**src/rtl/motor_ramp_scheduler.sv**
```systemverilog
`default_nettype none
// ============================================================================
// Module      : motor_ramp_scheduler
// Description : Avalon-MM write master for the 6-motor PWM slave register map
//               (addr 0-5 = {dir, on} per motor, addr 8-13 = duty per motor).
//               The host posts a target direction/duty per motor. On every
//               ramp tick each motor's applied duty is slewed toward its target
//               by at most RAMP_STEP. A direction change first ramps the duty
//               to 0, then writes the new direction, then ramps up again.
//
// Ports       : clk, reset              clock, async active-high reset
//               tgt_valid/idx/dir/duty  host target update (idx 6-7 ignored)
//               tgt_ack                 pulse the cycle after an accepted update
//               avs_chipselect/write    one-cycle write strobe to the slave
//               avs_addr/avs_writedata  write address/data, 0 when not writing
//               busy                    scheduler outside IDLE
//               wdog_trip               host-silence watchdog tripped
//
// Options     : `define MOTOR_WATCHDOG_EN enables the host-silence watchdog.
//               Without it wdog_trip is tied low and WDOG_TICKS is only
//               range-checked.
//
// Revision    : 1.0 - initial release
// ============================================================================
module motor_ramp_scheduler #(
    parameter int DUTY_W     = 8,
    parameter int RAMP_DIV   = 50000,
    parameter int RAMP_STEP  = 4,
    parameter int WDOG_TICKS = 100
) (
    input  logic              clk,
    input  logic              reset,
    input  logic              tgt_valid,
    input  logic [2:0]        tgt_idx,
    input  logic [1:0]        tgt_dir,
    input  logic [DUTY_W-1:0] tgt_duty,
    output logic              tgt_ack,
    output logic              avs_chipselect,
    output logic              avs_write,
    output logic [3:0]        avs_addr,
    output logic [31:0]       avs_writedata,
    output logic              busy,
    output logic              wdog_trip
);

    // ------------------------------------------------------------------------
    // Constants
    // ------------------------------------------------------------------------
    localparam logic [2:0] c_st_init    = 3'd0;
    localparam logic [2:0] c_st_idle    = 3'd1;
    localparam logic [2:0] c_st_eval    = 3'd2;
    localparam logic [2:0] c_st_wr_dir  = 3'd3;
    localparam logic [2:0] c_st_wr_duty = 3'd4;

    localparam int                 c_tick_w   = $clog2(RAMP_DIV);
    localparam logic [c_tick_w-1:0] c_tick_max = c_tick_w'(RAMP_DIV - 1);
    localparam logic [DUTY_W-1:0]  c_step     = DUTY_W'(RAMP_STEP);
    localparam logic [2:0]         c_last_mtr = 3'd5;
    localparam logic [3:0]         c_init_end = 4'd11;

    // Elaboration-time parameter sanity check
    generate
        if (RAMP_DIV < 32 || RAMP_STEP < 1 || WDOG_TICKS < 1 || DUTY_W > 31) begin : g_param_check
            $error("motor_ramp_scheduler: illegal parameter value");
        end
    endgenerate

    // ------------------------------------------------------------------------
    // Declarations
    // ------------------------------------------------------------------------
    logic [2:0]          r_state, w_state_nxt;
    logic [2:0]          r_idx, w_idx_nxt;
    logic [3:0]          r_init_cnt, w_init_cnt_nxt;

    logic [1:0]          r_cur_dir  [6];
    logic [DUTY_W-1:0]   r_cur_duty [6];
    logic [1:0]          r_tgt_dir  [6];
    logic [DUTY_W-1:0]   r_tgt_duty [6];

    logic [c_tick_w-1:0] r_tick_cnt;
    logic                w_tick;
    logic                r_pending;
    logic                w_pend_clr;

    logic                w_accept;
    logic [DUTY_W-1:0]   w_load_duty;
    logic                w_force_zero;

    logic                w_wr;
    logic [3:0]          w_addr;
    logic [31:0]         w_data;
    logic                w_duty_we;
    logic                w_dir_we;
    logic [DUTY_W-1:0]   w_duty_new;
    logic [DUTY_W-1:0]   w_cur;
    logic [DUTY_W-1:0]   w_tgt;
    logic [DUTY_W-1:0]   w_diff;
    logic                w_sweep_last;

    assign w_accept     = tgt_valid && (tgt_idx < 3'd6);
    assign w_tick       = (r_tick_cnt == c_tick_max);
    assign w_cur        = r_cur_duty[r_idx];
    assign w_tgt        = r_tgt_duty[r_idx];
    assign w_sweep_last = (r_idx == c_last_mtr);

    // ------------------------------------------------------------------------
    // Host-silence watchdog
    // ------------------------------------------------------------------------
`ifdef MOTOR_WATCHDOG_EN
    localparam int                  c_wdog_w   = $clog2(WDOG_TICKS + 1);
    localparam logic [c_wdog_w-1:0] c_wdog_lim = c_wdog_w'(WDOG_TICKS - 1);

    logic [c_wdog_w-1:0] r_wdog_cnt;
    logic                r_wdog_trip;

    // An accepted update always wins over a coincident tick, so a trip can
    // never coincide with a target load.
    assign w_force_zero = w_tick && !w_accept && !r_wdog_trip && (r_wdog_cnt == c_wdog_lim);
    // The update that clears a trip still loads duty 0.
    assign w_load_duty  = r_wdog_trip ? '0 : tgt_duty;
    assign wdog_trip    = r_wdog_trip;

    always_ff @(posedge clk or posedge reset) begin
        if (reset) begin
            r_wdog_cnt  <= '0;
            r_wdog_trip <= 1'b0;
        end else if (w_accept) begin
            r_wdog_cnt  <= '0;
            r_wdog_trip <= 1'b0;
        end else if (w_tick && !r_wdog_trip) begin
            r_wdog_cnt  <= r_wdog_cnt + 1'b1;
            r_wdog_trip <= w_force_zero;
        end
    end
`else
    assign w_force_zero = 1'b0;
    assign w_load_duty  = tgt_duty;
    assign wdog_trip    = 1'b0;
`endif

    // ------------------------------------------------------------------------
    // Ramp tick divider and pending-tick latch
    // ------------------------------------------------------------------------
    always_ff @(posedge clk or posedge reset) begin
        if (reset) begin
            r_tick_cnt <= '0;
            r_pending  <= 1'b0;
        end else begin
            r_tick_cnt <= w_tick ? '0 : r_tick_cnt + 1'b1;
            // In IDLE a tick is consumed directly (w_pend_clr is set), so only
            // ticks arriving mid-sweep or during INIT remain pending.
            if (w_pend_clr)
                r_pending <= 1'b0;
            else if (w_tick)
                r_pending <= 1'b1;
        end
    end

    // ------------------------------------------------------------------------
    // Host target registers
    // ------------------------------------------------------------------------
    always_ff @(posedge clk or posedge reset) begin
        if (reset) begin
            for (int i = 0; i < 6; i++) begin
                r_tgt_dir[i]  <= '0;
                r_tgt_duty[i] <= '0;
            end
            tgt_ack <= 1'b0;
        end else begin
            tgt_ack <= w_accept;
            if (w_force_zero) begin
                for (int i = 0; i < 6; i++)
                    r_tgt_duty[i] <= '0;
            end
            if (w_accept) begin
                r_tgt_dir[tgt_idx]  <= tgt_dir;
                r_tgt_duty[tgt_idx] <= w_load_duty;
            end
        end
    end

    // ------------------------------------------------------------------------
    // FSM state and applied per-motor state
    // ------------------------------------------------------------------------
    always_ff @(posedge clk or posedge reset) begin
        if (reset) begin
            r_state    <= c_st_init;
            r_idx      <= '0;
            r_init_cnt <= '0;
            for (int i = 0; i < 6; i++) begin
                r_cur_dir[i]  <= '0;
                r_cur_duty[i] <= '0;
            end
        end else begin
            r_state    <= w_state_nxt;
            r_idx      <= w_idx_nxt;
            r_init_cnt <= w_init_cnt_nxt;
            if (w_duty_we)
                r_cur_duty[r_idx] <= w_duty_new;
            if (w_dir_we)
                r_cur_dir[r_idx]  <= r_tgt_dir[r_idx];
        end
    end

    // ------------------------------------------------------------------------
    // Next-state, sweep evaluation and write request
    // ------------------------------------------------------------------------
    always_comb begin
        w_state_nxt    = r_state;
        w_idx_nxt      = r_idx;
        w_init_cnt_nxt = r_init_cnt;
        w_pend_clr     = 1'b0;
        w_wr           = 1'b0;
        w_addr         = '0;
        w_data         = '0;
        w_duty_we      = 1'b0;
        w_dir_we       = 1'b0;
        w_duty_new     = w_cur;
        w_diff         = '0;

        case (r_state)
            c_st_init: begin
                // Zero dir registers 0..5, then duty registers 8..13.
                w_wr   = 1'b1;
                w_addr = (r_init_cnt < 4'd6) ? r_init_cnt : r_init_cnt + 4'd2;
                if (r_init_cnt == c_init_end) begin
                    w_init_cnt_nxt = '0;
                    w_state_nxt    = c_st_idle;
                end else begin
                    w_init_cnt_nxt = r_init_cnt + 4'd1;
                end
            end

            c_st_idle: begin
                if (w_tick || r_pending) begin
                    w_pend_clr  = 1'b1;
                    w_idx_nxt   = '0;
                    w_state_nxt = c_st_eval;
                end
            end

            c_st_eval: begin
                if (r_tgt_dir[r_idx] != r_cur_dir[r_idx]) begin
                    if (w_cur != '0) begin
                        // Reversal: bring duty to zero before touching dir.
                        w_duty_we   = 1'b1;
                        w_duty_new  = w_cur - ((w_cur > c_step) ? c_step : w_cur);
                        w_state_nxt = c_st_wr_duty;
                    end else begin
                        w_dir_we    = 1'b1;
                        w_state_nxt = c_st_wr_dir;
                    end
                end else if (w_cur < w_tgt) begin
                    w_diff      = w_tgt - w_cur;
                    w_duty_we   = 1'b1;
                    w_duty_new  = w_cur + ((w_diff > c_step) ? c_step : w_diff);
                    w_state_nxt = c_st_wr_duty;
                end else if (w_cur > w_tgt) begin
                    w_diff      = w_cur - w_tgt;
                    w_duty_we   = 1'b1;
                    w_duty_new  = w_cur - ((w_diff > c_step) ? c_step : w_diff);
                    w_state_nxt = c_st_wr_duty;
                end else begin
                    if (w_sweep_last) begin
                        w_state_nxt = c_st_idle;
                    end else begin
                        w_idx_nxt   = r_idx + 3'd1;
                        w_state_nxt = c_st_eval;
                    end
                end
            end

            c_st_wr_dir, c_st_wr_duty: begin
                w_wr = 1'b1;
                if (r_state == c_st_wr_dir) begin
                    w_addr = {1'b0, r_idx};
                    w_data = {30'd0, r_cur_dir[r_idx]};
                end else begin
                    w_addr = {1'b1, r_idx};
                    w_data = {{(32-DUTY_W){1'b0}}, w_cur};
                end
                if (w_sweep_last) begin
                    w_state_nxt = c_st_idle;
                end else begin
                    w_idx_nxt   = r_idx + 3'd1;
                    w_state_nxt = c_st_eval;
                end
            end

            default: begin
                w_state_nxt = c_st_init;
            end
        endcase
    end

    // ------------------------------------------------------------------------
    // Registered bus outputs: the write decided in a state is presented on the
    // bus during the following cycle, so everything drops to 0 the moment
    // reset asserts.
    // ------------------------------------------------------------------------
    always_ff @(posedge clk or posedge reset) begin
        if (reset) begin
            avs_chipselect <= 1'b0;
            avs_write      <= 1'b0;
            avs_addr       <= '0;
            avs_writedata  <= '0;
            busy           <= 1'b0;
        end else begin
            avs_chipselect <= w_wr;
            avs_write      <= w_wr;
            avs_addr       <= w_addr;
            avs_writedata  <= w_data;
            busy           <= (r_state != c_st_idle);
        end
    end

endmodule
`default_nettype wire

```
**config.mk**
```make
export PLATFORM = asap7
export DESIGN_NAME = motor_ramp_scheduler
export DESIGN_NICKNAME = d
export VERILOG_FILES = /design/src/rtl/motor_ramp_scheduler.sv
export SDC_FILE = /design/constraint.sdc
export NUM_CORES = 1
export LEC_CHECK = 0
export ABC_CLOCK_PERIOD_IN_PS = 650
export BUFFER_PORTS_ARGS = -buffer_cell BUFx2_ASAP7_75t_R
export CORE_MARGIN = 1
export CORE_UTILIZATION = 62
export CORNER = BC
export DETAILED_ROUTE_END_ITERATION = 7
export GPL_TIMING_DRIVEN = 0
export PLACE_DENSITY = 0.89
export SETUP_SLACK_MARGIN = 50.0
export SLEW_MARGIN = 20
export SYNTH_ARGS = -nofsm -noshare
export SYNTH_HDL_FRONTEND = slang
export SYNTH_SLANG_ARGS = --single-unit
```
**constraint.sdc**
```tcl
# times in ps, capacitances in fF
create_clock -name clk -period 650 [get_ports clk]
set_clock_uncertainty 5 [all_clocks]
set_input_delay 32.5 -clock clk [delete_from_list [all_inputs] [get_ports clk]]
set_output_delay 32.5 -clock clk [all_outputs]
set_load 2 [all_outputs]
```
# Word level (Yosys, flattened, before mapping)
# Cells that the tools add are included.
[totals]
register_bits = 186
inputBits = 16
output_inout_bits = 41
word_cells = 149
[op_classes]
n_addsub = 9
magnitude_cmp = 11
eq_ne = 14
muxes = 67
n_bitwise = 2
n_reduce_logical = 12
[op_table]
columns = ["op", "n"]
rows = [
  ["$mux 8", 16],
  ["$bwmux 48", 2],
  ["$bmux 8 s3", 2],
  ["$demux 8 s3", 2],
  ["$mux 48", 1],
  ["$mux 3", 11],
  ["$sub 8x8->8", 4],
  ["$bwmux 12", 2],
  ["$gt 8x3->1 const B", 3],
  ["$add 16x1->16 const B", 1],
  ["$eq 16x16->1 const B", 1],
  ["$mux 16", 1],
  ["$mux 2", 7],
  ["$mux 1", 13],
  ["$bmux 2 s3", 2],
  ["$demux 2 s3", 2],
  ["$mux 4", 3],
  ["$pmux 3 s4", 1],
  ["$ne 2x2->1 const B", 5],
  ["$pmux 3 s3", 1],
  ["$add 8x8->8", 1],
  ["$ge 4x4->1 const B", 2],
  ["$gt 8x8->1", 1],
  ["$lt 4x1->1 const B", 2],
  ["24 further kinds", 29],
]

# Longest topological paths before layout
# Gate-level depths: netlist of the first run.
[depth]
depth_word = 13
depth_mapped = 21
ltp_nobuf = 18

# Least setup slack after synthesis of the first run
# OpenSTA, ideal clock, no wires.
[synth_timing]
kind = "register -> register"
from = "register r_idx[0]"
to = "register r_cur_duty[15] in the netlist's numbering"
arrival_time_ps = 489.0
required_time_ps = 630.2
setup_slack_ps = 141.2
stages_incl_launch_ff = 19
cell_sequence = "DFFASRHQNx1 > BUFx6f > INVx4 > BUFx2 > OAI21x1 > AOI221x1 > INVx1 > FAx1 > INVx1 > FAx1 > AO21x1 > OR3x1 > NOR3x1 > AO32x1 > AND4x2 > AO32x1 > AND4x1 > BUFx3 > OA31x2"
[synth_via]
elab_chain_len = 13
[synth_lines]
columns = ["item", "line_no", "source"]
rows = [
  ["from (decl)", "72", "logic [2:0] r_idx, w_idx_nxt;"],
  ["from (signal assigned)", "196", "r_idx <= w_idx_nxt;"],
  ["$not 3->4 (implied by the code) *", "n/a", ""],
  ["$bmux 8 s3 (on tied branches)", "102, 103", ""],
  ["$mux 8 (on tied branches) (2 in series)", "102, 103", ""],
  ["$sub 8x8->8", "259", "w_diff = w_cur - w_tgt;"],
  ["$gt 8x3->1", "261", "w_duty_new = w_cur - ((w_diff > c_step) ? c_step : w_diff);"],
  ["$mux 8", "261", ""],
  ["$sub 8x8->8", "261", ""],
  ["$mux 8", "258", "end else if (w_cur > w_tgt) begin"],
  ["$mux 8", "253", "end else if (w_cur < w_tgt) begin"],
  ["$mux 8", "243", "if (r_tgt_dir[r_idx] != r_cur_dir[r_idx]) begin"],
  ["$mux 8", "221", "case (r_state)"],
  ["$bwmux 48", "199", "r_cur_duty[r_idx] <= w_duty_new;"],
  ["to (signal, indexed assignment)", "199", ""],
  ["to (decl)", "76", "logic [DUTY_W-1:0] r_cur_duty [6];"],
]
# Mark *: on every way between the ends. The rest lies on a longest branch, timed or not. The select of a mux whose other input is x is not followed.
# A chain may end at the register's enable or synchronous reset.

# Worst setup path in the final report of the first run
[layout_timing]
from = "register r_idx[1]"
to = "register r_cur_duty[15] in the netlist's numbering"
# The elaborated chain is that of the path after synthesis.

==> results.py, run 1 <==
metrics = {
    "critical_path": {
        "regToRegSetupSlack_ps": 74,
        "startpoint_type": "register",
        "crit-reg2reg-launch": "r_idx[1]",
        "criticalPathCategory": "reg -> reg",
        "cp_max_fo": 10,
        "critPathCapture": "r_cur_duty[15]",
        "r2r.worst_path.cells": 20,
        "crit-reg2reg-capture": "r_cur_duty[15]",
        "critPathArrivalTime_ps": 617,
        "end_kind": "register",
        "critical_path.startpoint": "r_idx[1]",
        "cp.required_ps": 691,
    },
    "synth": {
        "yosys.cell_count.top_type": "DFFASRHQNx1_ASAP7_75t_R",
        "yosysTopAreaCellShare": 0.404,
        "yosys_register_bits": 162,
        "sequential_area_share_after_synthesis": 0.404,
        "cell_types_with_the_highest_counts_after_synthesis": "162 x DFFASRHQNx1_ASAP7_75t_R, 149 x NAND2x1_ASAP7_75t_R, 100 x OA21x2_ASAP7_75t_R",
        "synth_top_cell_by_area": "DFFASRHQNx1_ASAP7_75t_R",
        "post_synth_instance_area_um2": 152,
        "yosysWarningCount": 1,
        "postSynth.asyncResetShare": 1.00,
        "synth.avg_cell_area_um2": 0.142,
        "post_synth_main_area_contributors": "DFFASRHQNx1_ASAP7_75t_R 40%, NAND2x1_ASAP7_75t_R 8.6%, OA21x2_ASAP7_75t_R 6.7%",
        "syn_inst": 1073,
        "number_of_distinct_library_cells_after_synthesis": 51,
        "synth_ff_type": "DFFASRHQNx1_ASAP7_75t_R",
    },
    "floorplanning": {
        "initial_utilization": 0.633,
        "die_width_um": 17.7,
        "design.die.area_um2": 312,
        "ios": 57,
        "design.core.area_um2": 240,
        "core.rowCount": 57,
        "fp.dieH_um": 17.7,
    },
    "placed_design": {
        "placed_cells": 1406,
        "number_of_port_buffers": 31,
        "gp_routability_congestion": 0.602,
        "hpwl_um": 2320,
        "dp_slack_ps": 71.4,
        "dpl-instance-area_um2": 167,
    },
    "detailed_routing": {
        "avgViaCountPerCell": 7.46,
        "m3_length_um": 1640,
        "detail_route.first_pass.iterations": 4,
        "drt_wl_total_um": 3130,
        "wl_m2_um": 1030,
        "drc": 0,
        "m4_layer_wire_length_in_the_routed_design_um": 393,
        "final_antenna_net_count": 0,
        "drtIter0Drc": 235,
        "routed_vias": 10900,
        "wl_cell_um": 2.14,
    },
    "power": {
        "power.leakage_nw": 99.6,
        "power.share.clock": 0.390,
        "netSwitchingPower_uw": 270,
        "cellInternalPower_uw": 562,
        "vdd_drop_max_v": 0.00249,
        "power.share.combinational": 0.227,
        "seqPwrFrac": 0.383,
        "power_switching_share": 0.324,
        "powerDensity_nw_per_um2": 4790,
    },
    "timing": {
        "final.min_clock_period_ps": 576,
        "grt_setup_unrepaired": "false",
        "tightest_slew_ps": 90.6,
        "final_critical_path_setup_slack_ps": 74.0,
        "hold_viol_final": 0,
        "drv_slew": 0,
        "finalSetupViolCount": 0,
        "slew_headroom": 0.717,
        "fmax_ghz": 1.74,
        "period_utilization_post_route": 0.886,
        "fin_setup_tns_ps": 0,
    },
    "cts": {
        "htreeDepth": 4,
        "clockRootBuffer": "BUFx4_ASAP7_75t_R",
        "clock_path_buffers": 2,
        "clock_sinks": 162,
        "tritoncts.num_buffers": 17,
        "clock_network_latency_to_the_later_pin_of_the_worst_skew_pair_ps": 65,
        "tritoncts": "done",
        "cts.clk_slew.worst_paths_ps": 16,
    },
    "worst_hold_path": {
        "hold_path.startpoint": "tgt_idx[1]",
        "timing.hold.worst.class": "in -> reg",
    },
    "run": {
        "maxCapViolCount": 0,
    },
    "layout": {
        "n_antenna_cell": 0,
        "flow.area_growth_from_synthesis_pct": 14.2,
        "summed_area_of_non_filler_cells_in_the_final_layout_um2": 174,
        "fin_nets": 1358,
        "final_layout_size_suffix_gt1_frac": 0.364,
        "final_cells": 1465,
    },
    "outcome": {
        "run_status": "finished, final reports clean",
    },
    "global_routing": {
        "grt_max_degree": 50,
        "gr-total-overflow": 0,
        "groute.usage.overall": 0.125,
        "grt_pass1_wl_um": 4950,
        "first_global_vias": 9869,
    },
}
## area by class of cell
| class | count | area (µm²) |
|---|---|---|
| Timing Repair Buffer | 61 | 5.21 |
| Fill cell | 1123 | 66.5 |
| Buffer | 93 | 7.70 |
| Tie cell | 187 | 8.18 |
| Sequential cell | 162 | 61.4 |
| Clock inverter | 10 | 1.11 |
| Multi-Input combinational cell | 738 | 79.3 |
| Clock buffer | 22 | 3.89 |
| Tap cell | 114 | 3.32 |
| Inverter | 78 | 3.56 |
## routing by layer
metal / track usage / vias to the layer above / part of all wire
M1: - / 3964 / -
M2: 0.288 / 6042 / 0.33
M3: 0.267 / 851 / 0.52
M4: 0.0283 / 65 / 0.13
M5: 0.0240 / 2 / 0.020
M6: 0 / 0 / 0.00064
M7: 0 / - / 0
## logic make-up (layout without fill, tap and decap cells)
group	count (synthesis)	after routing	share of synthesized area
and+or+nand+nor	391	391	0.237
buffers and inverters	171	264	0.0739
other	2	187	0.000576
xor gates and xnor gates	31	31	0.0328
DFF	162	162	0.404
adders and majority gates	14	14	0.0140
AOI/OAI and AO/OA	302	302	0.238
## power groups by stage
stage          sequential, mW  clock, mW  combinational, mW
2_1_floorplan           0.324          0              0.161
3_3_place_gp            0.327          0              0.177
3_5_place_dp            0.324          0              0.182
4_1_cts                 0.318      0.325              0.186
5_1_grt                 0.320      0.336              0.197
6_report                0.318      0.324              0.189
## metrics by stage
stage | hold slack [ps] | utilization | total power, mW
6_report | 0.0240 | 0.723 | 0.832
5_1_grt | 0.580 | 0.723 | 0.852
4_1_cts | 0.405 | 0.722 | 0.829
3_5_place_dp | 32.8 | 0.694 | 0.506
3_3_place_gp | 32.7 | 0.690 | 0.504
2_1_floorplan | 27.0 | - | 0.485
## worst max-delay path, cell delays in order (launching register included)
cell                     delay [ps]
DFFASRHQNx1_ASAP7_75t_R          47
BUFx6f_ASAP7_75t_R               19
BUFx3_ASAP7_75t_R                22
NAND2x1_ASAP7_75t_R               8
OA211x2_ASAP7_75t_R              29
AOI221x1_ASAP7_75t_R             33
INVx1_ASAP7_75t_R                40
FAx1_ASAP7_75t_R                 27
INVx1_ASAP7_75t_R                20
FAx1_ASAP7_75t_R                 26
INVx1_ASAP7_75t_R                 9
MAJx2_ASAP7_75t_R                20
MAJx2_ASAP7_75t_R                23
XOR2x2_ASAP7_75t_R               19
OR3x1_ASAP7_75t_R                25
OR5x1_ASAP7_75t_R                39
AO32x1_ASAP7_75t_R               30
AND4x2_ASAP7_75t_R               20
AO32x1_ASAP7_75t_R               27
AOI21x1_ASAP7_75t_R              27
OA31x2_ASAP7_75t_R               32
## registers in the layout, indices dropped and copies added, names as in the netlist, 3 cells and up
name	flops
r_tgt_duty	48
r_idx	3
r_cur_duty	48
avs_addr	4
r_init_cnt	4
avs_writedata	8
r_tgt_dir	12
r_state	3
r_tick_cnt	16
r_cur_dir	12
## placed cells by master, fill, tap and decap left out, drive strengths merged, types with 10 or more instances in the layout
cell type	netlist	final
AO32	12	12
AND3	40	40
AND2	57	57
OA31	13	13
OR2	45	45
DFFASRHQN	162	162
AO221	11	11
AOI221	11	11
AOI21	30	30
OA211	31	31
MAJ	10	10
XNOR2	18	18
BUF	93	176
TIELO	1	25
AO21	35	35
NOR2	34	34
OR3	30	30
OAI21	42	42
NAND2	150	150
INV	78	87
XOR2	13	13
TIEHI	1	162
OR4	15	15
OA21	100	100
## worst min path at each step
stage	endpoint	slack [ps]	cells after the start
6_report	tgt_ack	0.02	4
3_3_place_gp	r_cur_duty[19]	33	1
2_1_floorplan	tgt_ack	27	1
5_1_grt	tgt_ack	0.6	4
4_1_cts	tgt_ack	0.4	4
3_5_place_dp	r_cur_duty[19]	33	1
## timing repair
| item | in CTS | in global routing |
|---|---|---|
| setup buffers | 0 | 1 |
| setup endpoints to repair | 0 | 6 |
| resized for setup | 0 | 0 |
| hold endpoints to repair | 92 | 1 |
| hold buffers | 25 | 1 |
No activity file was read; power rests on OpenSTA's default activity.
==> inputs of run 2 (changes only) <==
- ABC_CLOCK_PERIOD_IN_PS: 650 -> 660
- BUFFER_PORTS_ARGS: -buffer_cell BUFx2_ASAP7_75t_R -> -buffer_cell BUFx3_ASAP7_75t_R
- clock period: 650 -> 660 ps (I/O delays scaled with it)
==> run 2 against run 1 <==
Against the previous run: the run now ends with negative hold slack unresolved; core utilization grew 0.43 points; critical path depth unchanged; total power down 0.93%; cell count about the same; sequential power fell by 1%; register-to-register slack better by 9.8 ps; critical path type unchanged; highest routed layer is now M5.
==> results.py, run 2 (same netlist as run 1, synthesis figures left out) <==
metrics = {
    "outcome": {
        "run_status": "complete, but fails checks",
        "violations": "negative hold slack",
    },
    "detailed_routing": {
        "m4_layer_wire_length_in_the_routed_design_um": 397,
        "routed_vias": 10900,
        "wl_cell_um": 2.11,
        "drt_wl_total_um": 3090,
        "drtIter0Drc": 208,
        "route.top_layer_used": "M5",
        "avgViaCountPerCell": 7.43,
        "detail_route.first_pass.iterations": 4,
        "wl_m2_um": 1030,
        "final_antenna_net_count": 0,
        "m3_length_um": 1620,
        "drc": 0,
    },
    "floorplanning": {
        "fp.dieH_um": 17.7,
        "core.rowCount": 57,
        "design.die.area_um2": 312,
        "ios": 57,
        "initial_utilization": 0.633,
        "die_width_um": 17.7,
        "design.core.area_um2": 240,
    },
    "critical_path": {
        "criticalPathCategory": "reg -> reg",
        "critPathArrivalTime_ps": 619,
        "end_kind": "register",
        "startpoint_type": "register",
        "cp_max_fo": 10,
        "r2r.worst_path.cells": 20,
        "cp.required_ps": 703,
    },
    "layout": {
        "n_antenna_cell": 0,
        "flow.area_growth_from_synthesis_pct": 14.9,
        "final_layout_size_suffix_gt1_frac": 0.365,
        "fin_nets": 1359,
        "final.fill_count": 1179,
        "layout_common_cells": "162 x DFFASRHQNx1_ASAP7_75t_R, 162 x TIEHIx1_ASAP7_75t_R, 149 x NAND2x1_ASAP7_75t_R",
        "top_regs": "r_cur_duty x48, r_tgt_duty x48, r_tick_cnt x16",
    },
    "timing": {
        "hold_viol_final": 2,
        "final_critical_path_setup_slack_ps": 83.9,
        "slew_headroom": 0.611,
        "fin_setup_tns_ps": 0,
        "grt_setup_unrepaired": "false",
        "finalSetupViolCount": 0,
        "period_utilization_post_route": 0.873,
        "drv_slew": 0,
        "tightest_slew_ps": 124,
        "timing.hold.ws_ps": -1.11,
        "final.min_clock_period_ps": 576,
        "fmax_ghz": 1.74,
    },
    "cts": {
        "tritoncts": "done",
        "clock_sinks": 162,
        "clockRootBuffer": "BUFx4_ASAP7_75t_R",
        "tritoncts.num_buffers": 17,
        "cts.clk_slew.worst_paths_ps": 13,
        "htreeDepth": 4,
        "clock_network_latency_to_the_later_pin_of_the_worst_skew_pair_ps": 64,
        "clock_path_buffers": 2,
    },
    "placed_design": {
        "dp_slack_ps": 76.4,
        "number_of_port_buffers": 31,
        "gp_routability_congestion": 0.594,
        "hpwl_um": 2280,
    },
    "power": {
        "vdd_drop_max_v": 0.00208,
        "power.leakage_nw": 101,
        "powerDensity_nw_per_um2": 4720,
    },
    "global_routing": {
        "first_global_vias": 9878,
        "grt_pass1_wl_um": 4910,
        "grt_max_degree": 53,
        "groute.usage.overall": 0.123,
        "gr-total-overflow": 0,
    },
    "worst_hold_path": {
        "timing.hold.worst.class": "in -> async",
    },
    "run": {
        "maxCapViolCount": 0,
    },
}
## run 2: cell type report
| class | count | area (µm²) | share of cell area |
|---|---|---|---|
| plain buffers | 93 | 7.70 | 0.0441 |
| inverters | 78 | 3.56 | 0.0204 |
| well taps | 114 | 3.32 | 0.0190 |
| flip-flops and latches | 162 | 61.4 | 0.352 |
| clock inverters | 12 | 1.82 | 0.0104 |
| repair buffers | 62 | 5.73 | 0.0328 |
| multi-input cells | 738 | 79.3 | 0.454 |
| clock buffers | 20 | 3.69 | 0.0211 |
| tie cells | 187 | 8.18 | 0.0468 |
## run 2: metal layers
metal	GRT usage	vias to the layer above
M1	-	3966
M2	0.292	6032
M3	0.263	823
M4	0.0256	66
M5	0.0217	0
M6	0	0
M7	0	-
## run 2: what timing repair did
action                                 4_1_cts  5_1_grt
hold buffers                                27        0
resized for setup                            0        0
setup buffers                                0        1
endpoints found under the hold margin      103        0
setup endpoints to repair                    0        6
## run 2: final timing paths
path	from	slack, ps	to
max reg2reg	r_idx[0]	84	r_cur_duty[7]
max in group asynchronous	reset	553	r_state[0]
min in group clk	tgt_duty[4]	7	r_tgt_duty[28]
min	reset	-1	r_tgt_dir[11]
min reg2reg	r_cur_duty[19]	34	r_cur_duty[19]
max	r_idx[0]	84	r_cur_duty[7]
## run 2: critical path: stages, from the launching register on
cell and delay (ps):
DFFASRHQNx1_ASAP7_75t_R 43, BUFx6f_ASAP7_75t_R 17, INVx4_ASAP7_75t_R 14, BUFx2_ASAP7_75t_R 32, OAI21x1_ASAP7_75t_R 16, AOI221x1_ASAP7_75t_R 40, INVx1_ASAP7_75t_R 48, FAx1_ASAP7_75t_R 21
INVx1_ASAP7_75t_R 21, FAx1_ASAP7_75t_R 21, INVx1_ASAP7_75t_R 10, MAJx2_ASAP7_75t_R 18, MAJx2_ASAP7_75t_R 20, XOR2x2_ASAP7_75t_R 20, OR3x1_ASAP7_75t_R 25, OR5x1_ASAP7_75t_R 39
AO32x1_ASAP7_75t_R 30, AND4x2_ASAP7_75t_R 20, AO32x1_ASAP7_75t_R 27, AOI21x1_ASAP7_75t_R 27, OA31x2_ASAP7_75t_R 32
## run 2: report_power, final
group          switching, mW  internal [mW]
Combinational         0.0934         0.0933
Sequential            0.0231          0.291
Clock                  0.156          0.167
Total                  0.273          0.551
## run 2: metrics by stage
stage / cell area (µm²) / total power [mW] / util / cells
after floorplan: 160 / 0.477 / - / 1258
after global placement: 166 / 0.497 / 0.692 / 1403
after detailed placement: 167 / 0.499 / 0.696 / 1406
after CTS: 175 / 0.822 / 0.727 / 1465
after global routing: 175 / 0.844 / 0.727 / 1466
final: 175 / 0.824 / 0.727 / 1466
